### config.mk
export PLATFORM = ihp-sg13g2
export DESIGN_NAME = reaction_timer
export DESIGN_NICKNAME = d
export VERILOG_FILES = /design/src/rtl/reaction_timer.sv
export SDC_FILE = /design/constraint.sdc
export NUM_CORES = 1
export LEC_CHECK = 0
export BUFFER_PORTS_ARGS = -buffer_cell sg13g2_buf_2
export CORE_UTILIZATION = 62
export CTS_CLUSTER_DIAMETER = 30
export DETAILED_ROUTE_END_ITERATION = 8
export PLACE_DENSITY_LB_ADDON = 0.15
export SYNTH_ARGS = -nofsm -noshare
export SYNTH_HDL_FRONTEND = slang
export SYNTH_SLANG_ARGS = --single-unit
### constraint.sdc
create_clock -name iCLK -period 2.5 [get_ports iCLK]
set_clock_uncertainty 0.15 [all_clocks]
set_input_delay 0 -clock iCLK [delete_from_list [all_inputs] [get_ports iCLK]]
set_output_delay 0 -clock iCLK [all_outputs]
set_load 0.05 [all_outputs]
### src/rtl/reaction_timer.sv
// reaction_timer: round FSM measuring press latency in ms after GO; REACTION_BEST_TIME_EN adds best-score output oBEST
module reaction_timer #(
    parameter int CLK_PER_MS = 50_000,
    parameter int TIMEOUT_MS = 9999,
    parameter int MS_W       = 14
) (
    input  logic            iCLK,
    input  logic            iRST,
    input  logic            iSTART,
    input  logic            iBTN,
    input  logic            iDONE,
    output logic            oEN,
    output logic            oLED,
    output logic [MS_W-1:0] oMS,
    output logic            oVALID,
    output logic            oFALSE,
`ifdef REACTION_BEST_TIME_EN
    output logic [MS_W-1:0] oBEST,
`endif
    output logic            oTIMEOUT
);
    localparam int PW = (CLK_PER_MS > 1) ? $clog2(CLK_PER_MS) : 1;
    localparam logic [PW-1:0]   P_LAST = PW'(CLK_PER_MS - 1);
    localparam logic [MS_W-1:0] MS_TO  = MS_W'(TIMEOUT_MS);

    typedef enum logic [1:0] {IDLE, ARMED, GO, RESULT} state_t;

    state_t          state_q, state_d;
    logic [PW-1:0]   presc_q, presc_d;
    logic [MS_W-1:0] cnt_q, cnt_d, ms_q, ms_d, best_q, best_d;
    logic            en_q, en_d, led_q, led_d, valid_q, valid_d;
    logic            false_q, false_d, to_q, to_d;

    always_ff @(posedge iCLK) begin
        if (iRST) begin
            state_q <= IDLE;
            presc_q <= '0;
            cnt_q   <= '0;
            ms_q    <= '0;
            best_q  <= '1;
            en_q    <= 1'b0;
            led_q   <= 1'b0;
            valid_q <= 1'b0;
            false_q <= 1'b0;
            to_q    <= 1'b0;
        end else begin
            state_q <= state_d;
            presc_q <= presc_d;
            cnt_q   <= cnt_d;
            ms_q    <= ms_d;
            best_q  <= best_d;
            en_q    <= en_d;
            led_q   <= led_d;
            valid_q <= valid_d;
            false_q <= false_d;
            to_q    <= to_d;
        end
    end

    always_comb begin
        state_d = state_q;
        presc_d = presc_q;
        cnt_d   = cnt_q;
        ms_d    = ms_q;
        best_d  = best_q;
        en_d    = 1'b0;
        led_d   = led_q;
        valid_d = 1'b0;
        false_d = false_q;
        to_d    = to_q;
        case (state_q)
            IDLE, RESULT: if (iSTART) begin
                state_d = ARMED;
                en_d    = 1'b1;
                false_d = 1'b0;
                to_d    = 1'b0;
            end
            ARMED: if (iBTN) begin
                state_d = RESULT;
                false_d = 1'b1;
                valid_d = 1'b1;
                ms_d    = '0;
            end else if (iDONE) begin
                state_d = GO;
                led_d   = 1'b1;
                presc_d = '0;
                cnt_d   = '0;
            end
            GO: begin
                presc_d = (presc_q == P_LAST) ? '0 : presc_q + 1'b1;
                cnt_d   = (presc_q == P_LAST && cnt_q < MS_TO) ? cnt_q + 1'b1 : cnt_q;
                if (iBTN) begin
                    state_d = RESULT;
                    ms_d    = cnt_q;
                    valid_d = 1'b1;
                    led_d   = 1'b0;
                    best_d  = (cnt_q < best_q) ? cnt_q : best_q;
                end else if (cnt_q == MS_TO) begin
                    state_d = RESULT;
                    ms_d    = MS_TO;
                    to_d    = 1'b1;
                    valid_d = 1'b1;
                    led_d   = 1'b0;
                end
            end
            default: state_d = IDLE;
        endcase
    end

    assign oEN      = en_q;
    assign oLED     = led_q;
    assign oMS      = ms_q;
    assign oVALID   = valid_q;
    assign oFALSE   = false_q;
    assign oTIMEOUT = to_q;
`ifdef REACTION_BEST_TIME_EN
    assign oBEST    = best_q;
`else
    logic unused_best;
    assign unused_best = ^best_q;
`endif
endmodule

# --- After elaboration in Yosys (flattened, before gate mapping) ---
# Index checks and enable logic that the tools add are counted.
totals:
  inputBits: 5
  wordCells: 75
  out_inout_bits: 19
  reg_bits: 51
op_classes:
  add_sub_neg: 2
  bitwise_logic: 1
  muxes: 34
  n_lt_le_gt_ge: 1
  reduce_logical: 14
  n_eq_ne: 14
op_table:
  columns: ["cell", "count"]
  rows:
  - ["$mux 14", 6]
  - ["$pmux 14 s2", 2]
  - ["$mux 16", 3]
  - ["$pmux 16 s2", 1]
  - ["$add 16x1->16 const B", 1]
  - ["$eq 16x16->1 const B", 1]
  - ["$add 14x1->14 const B", 1]
  - ["$eq 14x14->1 const B", 1]
  - ["$lt 14x14->1 const B", 1]
  - ["$ne 2x2->1 const B", 7]
  - ["$mux 1", 12]
  - ["$reduce_and 3->1", 4]
  - ["$reduce_and 4->1", 3]
  - ["$mux 2", 5]
  - ["$pmux 1 s2", 4]
  - ["$ne 3x3->1 const B", 2]
  - ["$pmux 2 s3", 1]
  - ["$reduce_bool 2->1", 3]
  - ["$eq 2x2->1 const B", 2]
  - ["$reduce_or 2->1", 2]
  - ["$eq 2x1->1 const B", 1]
  - ["$logic_not 2->1", 1]
  - ["$logic_and 1x1->1", 1]
  - ["$not 1->1", 1]

# --- Longest topological paths before layout ---
# Gate-level depths: netlist of the first run.
logic_depth:
  word_depth: 4
  depth_mapped: 8
  ltp_nobuf: 6

# --- Least setup slack after synthesis of the first run ---
# OpenSTA, ideal clock, no wires.
synth_timing:
  path_type: "reg2reg"
  start: "reg presc_q[2]"
  end: "reg presc_q[15]"
  t_required_ps: 2224
  n_path_buf: 0
  slack_ps: 1080
  setup_ps: 126
  synth_period_minus_slack_ps: 1420
  arrival_ps: 1144
  path_stages_with_launch: 7
  cell_sequence: "dfrbpq_1 > nand4_1 > nor4_2 > and3_1 > and2_1 > nand3b_1 > a21oi_1"
synth_between:
  elab_chain_cells: 3
  elab_cells_between_ends: 4
  cone_classes: "add/sub (1); eq/ne (1); mux (2)"
synth_rtl:
  columns: ["item", "line_no", "source"]
  rows:
  - ["from (decl)", "29", "logic [PW-1:0] presc_q, presc_d;"]
  - ["from (signal assigned)", "48", "presc_q <= presc_d;"]
  - ["$add 16x1->16 or $eq 16x16->1 (tied branches)", "90", "presc_d = (presc_q == P_LAST) ? '0 : presc_q + 1'b1;"]
  - ["$mux 16 *", "90", null]
  - ["$pmux 16 s2 *", "71", "case (state_q)"]
# Every way passes the cells marked *; elsewhere a longest branch is shown, timed or not.
# A chain may end at the register's enable or synchronous reset.

# --- Final worst setup path of the first run ---
layout_timing:
  start: "reg presc_q[2]"
  end: "reg cnt_q[6]"
layout_between:
  elab_chain_cells: 4
layout_rtl:
  columns: ["item", "line_no", "source"]
  rows:
  - ["$eq 16x16->1", "91", "cnt_d = (presc_q == P_LAST && cnt_q < MS_TO) ? cnt_q + 1'b1 : cnt_q;"]
  - ["$logic_and 1x1->1", "91", null]
  - ["$ne 2x2->1 (no line)", null, null]
  - ["$reduce_and 4->1 (no line)", null, null]
  - ["to (signal assigned)", "49", "cnt_q <= cnt_d;"]
  - ["to (decl)", "30", "logic [MS_W-1:0] cnt_q, cnt_d, ms_q, ms_d, best_q, best_d;"]
# Every way passes these cells.

==> metrics.txt, run 1 <==
Sw Ratio=0.1720; dpl ws=540.4 ps; Final Cell Area=5695 µm²; setup bufs post-CTS=0; Worst Setup SP=presc_q[2]; DPL Wire Length=6193 µm; CTS Sinks=51; cell-internal power=0.001293 W; CP endpoint kind=flop; tapcells inserted=0; Max-slew headroom=0.8062; Synth Instances=302; first-pass GRT wire length=13630 µm; critical path cell sequence=nand4_1 > nor2_1 > and3_1 > a22oi_1 > buf_1 > buf_1 > or3_1 > a21oi_1; clock network fraction of design power=0.203; Critical Path AT=1960 ps; Ports=24; via total after detailed routing=2410; Startpoint Class=flop; Switch Pwr=0.0002685 W; critical path class=flop to flop; commonest non-fill, non-tap cells in the layout=dfrbpq_1 (51), tiehi (51), o21ai_1 (35); Ant. Diodes=0; WL per Instance=21.03 µm; Synth area leaders=dfrbpq_1 (51%), o21ai_1 (6.5%), a21oi_1 (5.6%), a221oi_1 (4.2%), nand2_1 (3.0%); slowest CP cell=nand4_1; unrepaired setup endpoints after global routing=false; Power Density=274.2 nW/µm²; register share of total power=0.722; Worst EP required=2460 ps; DRT Pass-1 Iters=4; Mean Syn Cell Area=16.15 µm²; Synth top area share=0.5123; post-route ant nets=0; Reg area=2498 µm²; share of cells above drive strength 1=0.08816; worst-margin pin slew=485.9 ps; Final Setup Violations=0; status=finished clean; drc violations=0; f_max=498.6 MHz; max-fanout violation count=0; synthesized area=4877 µm²; Syn-to-layout area delta=16.78%; crit share post-route=0.8023; sequential share of the synthesized area=0.5123; Pwr Total=0.001562 W; WP buf/inv=2; Die ar.=15300 µm²; area of the multi-input gates=2117 µm²; Die Wd=123.7 µm; core box area=7679 µm²; start of the worst register-to-register path=presc_q[2]; crit-path max cell delay=400 ps; Compound-Gate Fraction of Synth Area=0.1882; Routed WL=8349 µm; Placement Cell Area=5440 µm²; Synth Register Bits=51; Starting Density=0.6352; gr ovfl total=0; Final TNS setup=0 ps; largest net degree at the start of global routing=9; PortBufs=23; fin util=0.7417; antenna violations before repair=0; Combinational Power Share=0.075; die height=123.7 µm; most used cell, CP=buf_1; largest family of logic cells by synthesized area=simple AND/OR/NAND/NOR gates; Leakage Power=145.7 nW; Post-synth top flop=dfrbpq_1; max-cap violation count=0; Synth warnings=1; Max rail drop VDD=1.726 mV; number of global-route vias before repair=2313; CTS tree=built; synth unique cells=30; xor-xnor portion of the synthesized cell area=0.002976; Root Buffer=buf_4; post-synthesis mux area share=0.007441; CTS resizes=0; Fin. Hold Viols=0; pins over their slew limit=0; clock-pin slew on the worst setup and hold paths=50 ps; GPL Wtd Cong=0.4815; Max FO, Critical Path=8; TritonCTS Buffers=9; Hold-fix buffers, CTS=6; biggest area consumer among synthesized cells=dfrbpq_1; total track usage=0.07646; Top delay family on crit path=simple AND/OR/NAND/NOR gates; Simple-Gate Fraction of Synth Area=0.2355; Core Rows=23; Final nets=399; vias per cell=6.071; Max Buffers Root-to-Sink=2; Final min period=2006 ps; Initial DRC Count=140; Hold Crit Start=iRST; Clock Latency Late Sink=230 ps; H-tree levels=3; Fill cells=363; Worst Hold Class=input pin to flop; post-route setup slack=494.3 ps
[state kept, by name (all words and copies together) (netlist names)]
register / count
state_q: 2
oVALID: 1
oMS: 14
oEN: 1
oLED: 1
oTIMEOUT: 1
oFALSE: 1
cnt_q: 14
presc_q: 16
[stage by stage]
step,std cells,hold slack [ps]
after global placement,377,18.95
after floorplan,352,-63.46
final,397,149.0
after CTS,397,139.3
after global routing,397,139.5
after detailed placement,377,22.82
[worst reg2reg max path, stage by stage, from the launching register on]
cell      delay [ps]
dfrbpq_1         240
nand4_1          400
nor2_1           190
and3_1           170
a22oi_1          130
buf_1            180
buf_1            170
or3_1            170
a21oi_1           70
[Yosys cell counts (4+ instances only)]
cell	number
dfrbpq_1	51
o21ai_1	35
a21oi_1	30
inv_1	25
nand2_1	20
nor2_1	18
a221oi_1	14
buf_1	11
nand4_1	9
nor3_1	9
a22oi_1	8
and3_1	8
and2_1	7
nand2b_1	7
nand3_1	7
nor2b_1	7
or3_1	7
nand3b_1	6
and4_1	4
or2_1	4
[kinds of logic (layout without fill, tap and decap cells)]
logic type,Yosys count,after routing
other cells,1,51
flops,51,51
mux,2,2
compound gates,90,90
xor+xnor,1,1
buf+inv,38,83
simple gates,119,119
[worst paths after layout]
| check | slack (ps) | endpoint | depth (start not counted) |
|---|---|---|---|
| setup reg to reg | 490 | cnt_q[6] | 8 |
| setup / recovery | 490 | cnt_q[6] | 8 |
| hold reg to reg | 160 | oMS[7] | 2 |
| hold / removal | 150 | presc_q[7] | 3 |
[power by group through the flow]
stage	clock network, W	logic, W	registers, W
after global routing	0.000356	0.000130	0.00113
after global placement	0	0.000105	0.00114
after detailed placement	0	0.000107	0.00114
final	0.000317	0.000117	0.00113
after CTS	0.000327	0.000115	0.00113
after floorplan	0	0.0000629	0.00116
[layout make-up]
class	instances	share of cell area
flip-flops and latches	51	0.4387
multi-input cells	212	0.3718
repair buffers	44	0.07295
tie cells	51	0.06499
inverters	25	0.02389
clock buffers	9	0.02294
clock inverters	5	0.004779
[metal layers]
metal | vias up | share of wire | wire length [µm] | GRT usage
Metal5 | - | 0 | 0 | 0
Metal4 | 0 | 0.043 | 357 | 0.0003075
Metal3 | 72 | 0.45 | 3745 | 0.1173
Metal2 | 1080 | 0.51 | 4246 | 0.1990
Metal1 | 1258 | - | - | -
(Power assumes the default switching activity.)
==> run 2: changes to the inputs <==
--- a/config.mk
+++ b/config.mk
@@ -6,7 +6,7 @@
 export NUM_CORES = 1
 export LEC_CHECK = 0
 export BUFFER_PORTS_ARGS = -buffer_cell sg13g2_buf_2
-export CORE_UTILIZATION = 62
+export CORE_UTILIZATION = 59
 export CTS_CLUSTER_DIAMETER = 30
 export DETAILED_ROUTE_END_ITERATION = 8
 export PLACE_DENSITY_LB_ADDON = 0.15
==> constraint.sdc (replaced) <==
create_clock -name iCLK -period 1.9 [get_ports iCLK]
set_clock_uncertainty 0.15 [all_clocks]
set_input_delay 0 -clock iCLK [delete_from_list [all_inputs] [get_ports iCLK]]
set_output_delay 0 -clock iCLK [all_outputs]
set_load 0.05 [all_outputs]
==> run 2 against run 1 <==
Net effect: utilization down 1.4 points; combinational power rose by 31%; die area rose by 3.6%; flip-flop and latch count unchanged; critical endpoint is now state_q[0]; critical path type unchanged; clock power grew 31%; first-iteration DRC count is 26% lower; worst setup slack got worse by 340 ps; routed wire length down 3.4%; worst hold slack worse by 66 ps; non-clock buffer count is 3 higher; total power rose by 31%; sequential share of layout area fell by 0.098 points.
==> metrics.txt, run 2 (synthesized netlist as in run 1, its figures left out) <==
PortBufs=23; setup slack, reg-to-reg=160 ps; WL per Instance=20.17 µm; Max Buffers Root-to-Sink=2; CTS resizes=0; Fin. Hold Viols=0; Sw Ratio=0.1700; tapcells inserted=0; first-pass GRT wire length=13310 µm; Starting Density=0.6216; antenna violations before repair=0; Ports=24; Final nets=402; unrepaired setup endpoints after global routing=false; Startpoint Class=flop; register share of total power=0.724; Switch Pwr=0.0003485 W; WL Metal4=230 µm; f_max=573.8 MHz; CP endpoint kind=flop; wire length on Metal2=4105 µm; Leakage Power=152.1 nW; pins over their slew limit=0; Max-slew headroom=0.8166; Worst Reg2Reg Path Length in Cells=6; Max FO, Critical Path=6; critical path class=flop to flop; Worst EP required=1870 ps; setup bufs post-CTS=0; Pwr Total=0.002050 W; post-route setup slack=157.1 ps; Final TNS setup=0 ps; cell-internal power=0.001702 W; Combinational Power Share=0.075; top routing layer in use=Metal4; Syn-to-layout area delta=17.04%; Ant. Diodes=0; TritonCTS Buffers=9; CTS tree=built; Worst Hold Class=input pin to flop; hold slack=82.57 ps; Metal3 wire length=3731 µm; dpl ws=270.2 ps; drc violations=0; Max rail drop VDD=3.497 mV; clock network fraction of design power=0.202; GPL Wtd Cong=0.4717; Routed WL=8067 µm; via total after detailed routing=2370; die height=125.9 µm; Final min period=1743 ps; clock-pin slew on the worst setup and hold paths=50 ps; start of the worst register-to-register path=cnt_q[4]; share of cells above drive strength 1=0.08750; core box area=7845 µm²; DPL Wire Length=6073 µm; R2R Path End=state_q[0]; Root Buffer=buf_4; Power Density=359.2 nW/µm²; Core Rows=23; Final Setup Violations=0; total track usage=0.07336; max-cap violation count=0; crit share post-route=0.9173; max-fanout violation count=0; Initial DRC Count=103; crit path to=state_q[0]; Die ar.=15860 µm²; Die Wd=125.9 µm; DRT Pass-1 Iters=4; number of global-route vias before repair=2348; status=finished clean; gr ovfl total=0; CTS Sinks=51; Largest Register=presc_q; largest net degree at the start of global routing=9; Fill cells=383; Largest register FFs=16; Worst Setup SP=cnt_q[4]; Critical Path AT=1710 ps; Clock Latency Late Sink=240 ps; commonest non-fill, non-tap cells in the layout=dfrbpq_1 (51), tiehi (51), o21ai_1 (35); vias per cell=5.925; post-route ant nets=0; worst-margin pin slew=459.8 ps; H-tree levels=3
## run 2: cell count changes in the layout (fill, tap and decap cells not counted), sizes merged
cell,previous run,this run
dlygate4sd3,6,5
buf,47,51
## run 2: power by group through the flow
| stage | Sequential, W | Combinational, W | Clock [W] |
|---|---|---|---|
| 2_1_floorplan | 0.00152 | 0.0000828 | 0 |
| 3_3_place_gp | 0.00150 | 0.000139 | 0 |
| 3_5_place_dp | 0.00150 | 0.000141 | 0 |
| 4_1_cts | 0.00148 | 0.000150 | 0.000428 |
| 5_1_grt | 0.00148 | 0.000169 | 0.000472 |
| 6_report | 0.00148 | 0.000153 | 0.000414 |
## run 2: critical path, stage by stage (launching register included)
cell and delay (ps):
dfrbpq_1 240, nor4_1 200, nor2b_1 210, and4_1 210, o21ai_1 70, a221oi_1 160, dlygate4sd3_1 400
## run 2: worst min path at each step
stage / to / cells past startpoint / slack (ps) / start
6_report: oLED / 4 / 80 / iDONE
5_1_grt: oLED / 4 / 90 / iDONE
4_1_cts: oLED / 4 / 70 / iDONE
3_5_place_dp: state_q[1] / 2 / 20 / iSTART
3_3_place_gp: state_q[0] / 2 / 10 / iRST
2_1_floorplan: state_q[1] / 1 / -60 / iSTART
## run 2: repair_timing
action / in CTS / in global routing
setup endpoints to repair: 0 / 0
endpoints found under the hold margin: 24 / 0
hold buffers: 5 / 0
## run 2: area by class of cell
class	count	area, µm²	area share
clock buffers	9	130.6	0.02289
clock inverters	5	27.22	0.004768
inverters	25	136.1	0.02384
multi-input cells	212	2117	0.3709
flip-flops and latches	51	2498	0.4377
tie cells	51	370.1	0.06484
repair buffers	47	428.2	0.07502
## run 2: routing by layer
layer	vias up	global-route usage
Metal2	1061	0.1892
Metal5	-	0
Metal3	42	0.1135
Metal4	0	0
Metal1	1267	-
## run 2: per-stage QoR
step           instances  cell area (µm²)    util
2_1_floorplan        352             5240       -
3_5_place_dp         381             5469  0.6970
6_report             400             5708  0.7276
4_1_cts              400             5708  0.7276
5_1_grt              400             5708  0.7276
3_3_place_gp         381             5469  0.6970
==> run 3: changes to the inputs <==
--- a/config.mk
+++ b/config.mk
@@ -9,7 +9,7 @@
 export CORE_UTILIZATION = 59
 export CTS_CLUSTER_DIAMETER = 30
 export DETAILED_ROUTE_END_ITERATION = 8
-export PLACE_DENSITY_LB_ADDON = 0.15
+export PLACE_DENSITY_LB_ADDON = 0.08
 export SYNTH_ARGS = -nofsm -noshare
 export SYNTH_HDL_FRONTEND = slang
 export SYNTH_SLANG_ARGS = --single-unit
==> run 3 against run 2 <==
Net effect: maximum frequency grew 3.3%; via count is essentially flat; non-clock buffer count shrank 2; worst setup slack gained 55 ps; critical endpoint is now cnt_q[6]; highest routed layer is now Metal5.
==> metrics.txt, run 3 (synthesized netlist as in run 1, its figures left out) <==
CP endpoint kind=flop; number of global-route vias before repair=2366; DPL Wire Length=5969 µm; Die ar.=15860 µm²; die height=125.9 µm; Metal3 wire length=3724 µm; Combinational Power Share=0.073; Starting Density=0.6216; total track usage=0.07369; unrepaired setup endpoints after global routing=false; R2R Path End=cnt_q[6]; Routed WL=8037 µm; status=finished clean; Sw Ratio=0.1728; Worst Reg2Reg Path Length in Cells=7; critical path class=flop to flop; TritonCTS Buffers=9; setup bufs post-CTS=0; first-pass GRT wire length=13410 µm; Syn-to-layout area delta=16.74%; gr ovfl total=0; wire length on Metal2=4024 µm; Leakage Power=159.8 nW; Max FO, Critical Path=6; Final Setup Violations=0; max-cap violation count=0; Clock Latency Late Sink=230 ps; Worst Setup SP=presc_q[8]; Switch Pwr=0.0003551 W; vias per cell=5.960; Final nets=400; drc violations=0; core box area=7845 µm²; f_max=592.6 MHz; GPL Wtd Cong=0.4715; Fin. Hold Viols=0; Initial DRC Count=125; CTS resizes=0; Final min period=1687 ps; setup slack, reg-to-reg=210 ps; Pwr Total=0.002055 W; share of cells above drive strength 1=0.08794; WL Metal4=276 µm; crit share post-route=0.8881; CTS Sinks=51; CTS tree=built; Final TNS setup=0 ps; post-route ant nets=0; start of the worst register-to-register path=presc_q[8]; post-route insts no fill=398; Ports=24; Largest Register=presc_q; Die Wd=125.9 µm; Worst EP required=1860 ps; Max Buffers Root-to-Sink=2; pins over their slew limit=0; DRT Pass-1 Iters=4; WL per Instance=20.19 µm; Root Buffer=buf_4; H-tree levels=3; tapcells inserted=0; dpl cells=379; worst-margin pin slew=421.7 ps; Max rail drop VDD=13.93 mV; Ant. Diodes=0; Max-slew headroom=0.8318; Core Rows=23; cell-internal power=0.001700 W; commonest non-fill, non-tap cells in the layout=dfrbpq_1 (51), tiehi (51), o21ai_1 (35); register share of total power=0.722; largest net degree at the start of global routing=9; Worst Hold Class=input pin to flop; crit path to=cnt_q[6]; Hold-fix buffers, CTS=5; clock network fraction of design power=0.205; clock-pin slew on the worst setup and hold paths=50 ps; antenna violations before repair=0; max-fanout violation count=0; Power Density=360.9 nW/µm²; via total after detailed routing=2372; Critical Path AT=1640 ps; Startpoint Class=flop; Largest register FFs=16; PortBufs=23
## run 3: worst max-delay path, cell delays in order, from the launching register on
cell      delay (ps)
dfrbpq_1         210
nand2_1          130
nor4_1           350
and3_1           220
a22oi_1          100
buf_1            160
or3_1            170
a21oi_1           70
## run 3: cell type report
class	count	area (µm²)
fillers	362	2152
multi-input cells	212	2117
clock inverters	5	27.22
repair buffers	45	413.7
inverters	25	136.1
flip-flops and latches	51	2498
tie cells	51	370.1
clock buffers	9	130.6
## run 3: metal layers
metal,part of all wire,global-route usage
Metal2,0.50,0.1838
Metal3,0.46,0.1187
Metal4,0.034,0
Metal5,0.0014,0
## run 3: how the worst min path moves through the flow
stage / from / endpoint / slack, ps / cells past startpoint
floorplan: iSTART / state_q[1] / -60 / 1
global placement: iSTART / state_q[1] / 10 / 2
detailed placement: iSTART / state_q[1] / 10 / 2
CTS: iRST / presc_q[14] / 150 / 3
global route: iRST / presc_q[15] / 150 / 3
finish: iRST / presc_q[15] / 150 / 3
## run 3: power groups by stage
stage / combinational [W] / clock [W] / sequential (W)
after CTS: 0.000147 / 0.000430 / 0.00148
after detailed placement: 0.000140 / 0 / 0.00150
after floorplan: 0.0000828 / 0 / 0.00152
final: 0.000149 / 0.000422 / 0.00148
after global placement: 0.000139 / 0 / 0.00150
after global routing: 0.000167 / 0.000472 / 0.00148
## run 3: metrics by stage
| stage | utilization | setup WS, ps | area, µm² | hold slack, ps |
|---|---|---|---|---|
| 4_1_cts | 0.7257 | 217.0 | 5694 | 152.1 |
| 5_1_grt | 0.7257 | 85.02 | 5694 | 151.4 |
| 2_1_floorplan | - | 479.9 | 5240 | -63.46 |
| 3_5_place_dp | 0.6952 | 242.3 | 5454 | 10.70 |
| 3_3_place_gp | 0.6952 | 282.0 | 5454 | 13.41 |
| 6_report | 0.7257 | 212.6 | 5694 | 154.3 |
